==> config.mk <==
export PLATFORM = ihp-sg13g2
export DESIGN_NAME = lifo_stack
export DESIGN_NICKNAME = d
export VERILOG_FILES = /design/src/rtl/lifo_stack.sv
export SDC_FILE = /design/constraint.sdc
export NUM_CORES = 2
export LEC_CHECK = 0
export ABC_AREA = 1
export BUFFER_PORTS_ARGS = -buffer_cell sg13g2_buf_4
export CELL_PAD_IN_SITES_DETAIL_PLACEMENT = 0
export CELL_PAD_IN_SITES_GLOBAL_PLACEMENT = 1
export CORE_ASPECT_RATIO = 0.9
export CORE_MARGIN = 30
export CORE_UTILIZATION = 43
export CTS_CLUSTER_DIAMETER = 200
export DETAILED_ROUTE_END_ITERATION = 16
export PLACE_DENSITY_LB_ADDON = 0.1
export SYNTH_ARGS = -nofsm -noshare
export SYNTH_HDL_FRONTEND = slang
export SYNTH_SLANG_ARGS = --single-unit
==> constraint.sdc <==
create_clock -name CLK -period 4.1 [get_ports CLK]
set_input_delay 0.205 -clock CLK [delete_from_list [all_inputs] [get_ports CLK]]
set_output_delay 0.205 -clock CLK [all_outputs]
set_load 0.005 [all_outputs]
==> src/rtl/lifo_stack.sv <==
// rtl/lifo_stack.sv - LIFO stack with registered pop data, replace-top and sticky overflow/underflow flags
module lifo_stack #(
    parameter int WIDTH = 8,
    parameter int DEPTH = 256
) (
    input  logic                         CLK,
    input  logic                         RST_N,
    input  logic                         init,
    input  logic                         push,
    input  logic                         pop,
    input  logic [WIDTH-1:0]             din,
    output logic [WIDTH-1:0]             dout,
    output logic                         dout_valid,
    output logic [$clog2(DEPTH+1)-1:0]   count,
    output logic                         empty,
    output logic                         full,
    output logic                         overflow,
    output logic                         underflow
);

    localparam int CW = $clog2(DEPTH + 1);
    localparam int AW = $clog2(DEPTH);

    logic [WIDTH-1:0] mem [DEPTH];
    logic [AW-1:0]    top_idx;
    logic [AW-1:0]    wr_idx;
    logic [WIDTH-1:0] top_data;
    logic             do_push;
    logic             do_replace;

    assign empty    = (count == '0);
    assign full     = (count == CW'(DEPTH));
    // top_idx is garbage while empty; every consumer is gated on !empty
    assign top_idx  = AW'(count - CW'(1));
    assign wr_idx   = AW'(count);
    assign top_data = mem[top_idx];

    assign do_push    = !init && push && !pop && !full;
    assign do_replace = !init && push && pop && !empty;

    // Storage is deliberately not reset; the read below happens before the write lands
    always_ff @(posedge CLK) begin
        if (do_push) begin
            mem[wr_idx] <= din;
        end else if (do_replace) begin
            mem[top_idx] <= din;
        end
    end

    always_ff @(posedge CLK or negedge RST_N) begin
        if (!RST_N) begin
            count      <= '0;
            dout       <= '0;
            dout_valid <= 1'b0;
            overflow   <= 1'b0;
            underflow  <= 1'b0;
        end else if (init) begin
            count      <= '0;
            dout       <= '0;
            dout_valid <= 1'b0;
            overflow   <= 1'b0;
            underflow  <= 1'b0;
        end else if (push && pop) begin
            dout_valid <= 1'b1;
            if (empty) begin
                dout <= din;
            end else begin
                dout <= top_data;
            end
        end else if (push) begin
            dout_valid <= 1'b0;
            if (full) begin
                overflow <= 1'b1;
            end else begin
                count <= count + CW'(1);
            end
        end else if (pop) begin
            if (empty) begin
                underflow  <= 1'b1;
                dout_valid <= 1'b0;
            end else begin
                dout       <= top_data;
                count      <= count - CW'(1);
                dout_valid <= 1'b1;
            end
        end else begin
            dout_valid <= 1'b0;
        end
    end

endmodule

==> out/qor.yml <==
status: "finished, violations left"
violations: "max-fanout violations"
fillers: 25977
required_ns: 4.44
path_common_cell: "nand2_1"
crit_buf_inv: 6
reg2reg_slack_ns: 0.34
netlist_area_mm2: 0.190
crit_family: "simple AND/OR/NAND/NOR gates"
multiInputGateArea_mm2: 0.0716
min_period_ns: 3.76
power_density_mw_per_mm2: 266
path_class: "reg2reg"
setup_slack_ns: 0.340
finClkSkew_ns: 0.0173
fmax_mhz: 266
cp-start-kind: "flip-flop"
critical-path-slowest-cell: "nand2_1"
routed.top_layer: "Metal5"
cts_root_buf: "buf_16"
track_usage_pct: 12.2
die_w_um: 760
syn_inst: 12211
vdd_drop_max_mv: 18.5
preCtsSetupSlack_ns: -0.307
rows: 166
clock_sink_count: 2068
cts.clk_slew.worst_paths_ns: 0.03
yosysWarnings: 1
crit_arrival_ns: 4.10
cts_made_buffers: 340
hold_viol_final: 0
clk_path_buf_depth: 4
grt_overflow: 0
io_buffers: 34
antenna_left: 0
totalPowerFinal_mw: 57.9
routed-via-count: 88732
rsz0062_at_grt: "no"
drt_wl_total_um: 513000
placed_cell_area_mm2: 0.202
die-area_mm2: 0.525
area.sequential_mm2: 0.101
clock_latency_ns: 0.47
dr.pass1.iters: 5
worstPathMaxFanout: 8
startpoint: "count[1]"
stdcell_count: 15012
drive_above_1_share_pct: 4.18
setup_violations: 0
antenna_found_initial: 12
synth-seq-cells: 2068
final_max_slew_viol_count: 0
cts_tree: "done"
dp_hpwl_um: 397000
final.period_utilization_pct: 91.7
start_util_pct: 43.2
drv_fanout: 1
p_leak_nw: 14800
worstMarginPinSlew_ns: 0.861
wl_metal4_um: 21000
path_cells: "buf_1, inv_1, nand2_1, nand2_1, nand2_2, buf_1, buf_2, buf_1, buf_1, nor2b_1, nand2_1, nand2_1, nand2_1, nand3_1, nand3_1, nand2_1, nand2_1, nand3_1, nand3_1, nand2_1, nand2_1"
cp-end-kind: "flip-flop"
r2r-start: "count[1]"
dr_wl_metal3_um: 245000
drc: 0
grt_max_degree: 17
utilization_pct: 49.6
wl_per_cell_um: 34.2
grt_pass1_wl_um: 728000
vias_per_cell: 5.91
ys.flop_type: "dfrbpq_1"
boundaryPins: 35
gp_congestion: 0.487
hp-class: "in2reg"
drt_iter0_markers: 5337
hp-start: "din[3]"
layout.nets: 15017
ys_seq_area_share_pct: 53.4
cts-htree-levels: 6
die_y_um: 690
relSlewSlack_pct: 65.7
maxCapViolCount: 0
metal2_length_um: 246000
synthToLayoutAreaGrowth_pct: 14.7
synth_area_per_cell_um2: 15.5
core_mm2: 0.439
n_antenna_cell: 0
final_area_mm2: 0.218
place_inst: 14651
grt_pass1_vias: 88755
cpPeakStageDelay_ns: 0.43
taps: 0
ys_types: 28
-- synthesized netlist by cell type (3+ instances only) --
library cell	instances	area, µm²
inv_2	9	65.3
buf_16	3	136
nand2b_1	262	2380
buf_1	576	4180
buf_2	114	1030
nor2b_1	362	3280
buf_4	327	4750
nand2_2	91	991
nor2_1	217	1570
nand4_1	7	76.2
o21ai_1	2300	20900
a22oi_1	88	955
xnor2_1	4	58.1
a21o_1	18	229
nor2_2	17	185
nand3b_1	82	1040
nand3_1	628	5700
nand2_1	4112	29800
nor3_1	28	254
buf_8	239	5640
a21oi_1	447	4060
dfrbpq_1	2068	101000
inv_1	205	1120
-- worst register-to-register path, delay by kind of cell, from the launching register on --
kind                   cells  stage delay (ns)
DFF                        1             0.26
and+or+nand+nor           15             1.94
buffers and inverters      6             1.44
-- final timing paths --
check                              endpoint  depth (start not counted)
worst max-delay path                dout[6]                         21
worst min-delay path            mem[145][3]                          3
worst max register to register      dout[6]                         21
worst min register to register    mem[2][2]                          2
max in group asynchronous           dout[2]                          4
min in group asynchronous          overflow                          2
-- registers in the layout, indices dropped and copies added (netlist names) --
| register | count |
|---|---|
| dout_valid | 1 |
| count | 9 |
| underflow | 1 |
| dout | 8 |
| mem | 2048 |
| overflow | 1 |
-- kinds of logic (layout without fill, tap and decap cells) --
family,Yosys count,after routing,synth area share (%)
buffers and inverters,1473,2227,8.91
XOR/XNOR,4,4,0.0306
AO/OA/AOI/OAI,2855,2855,13.8
flip-flops,2068,2068,53.4
AND/OR/NAND/NOR,5810,5810,23.9
other,1,2048,0.00382
-- timing repair --
action / in CTS / in global routing
endpoints found under the hold margin: 15 / 0
gates resized for setup: 2 / 1
setup buffers: 0 / 5
endpoints found under the setup margin: 530 / 380
hold buffers: 6 / 0
pin swaps: 0 / 1
-- cell type report --
class | count | area share [%]
flip-flops and latches | 2068 | 46.5
clock buffers | 349 | 7.27
repair buffers | 1663 | 5.92
clock inverters | 1 | 0.00500
multi-input cells | 8669 | 32.9
tie cells | 2048 | 6.83
inverters | 214 | 0.543
-- cells in the final DEF, fill, tap and decap left out, types with 217 or more instances in the layout --
cell type / n
a21oi_1: 447
buf_1: 1501
buf_16: 349
dfrbpq_1: 2068
nand2_1: 4110
nand2b_1: 262
nand3_1: 628
nor2_1: 217
nor2b_1: 362
o21ai_1: 2300
tiehi: 2048
-- metal layers --
| metal | vias to the layer above | GRT usage, % |
|---|---|---|
| Metal2 | 41664 | 27.5 |
| Metal5 | - | 0.113 |
| Metal4 | 55 | 0.398 |
| Metal3 | 2175 | 21.5 |
| Metal1 | 44838 | - |
-- where the power goes --
group / total (mW) / internal, mW / switching, mW
sequential: 29.6 / 29.1 / 0.503
combinational: 9.36 / 2.44 / 6.92
clock: 18.9 / 12.4 / 6.53
total: 57.9 / 43.9 / 14.0
-- per-stage QoR --
stage	hold slack [ns]	TNS [ns]
final	0.203	0
after global routing	0.0453	0
after CTS	0.0269	0
after detailed placement	0.278	-53.21
after global placement	0.274	-48.41
after floorplan	0.264	0
(Power assumes the default switching activity.)
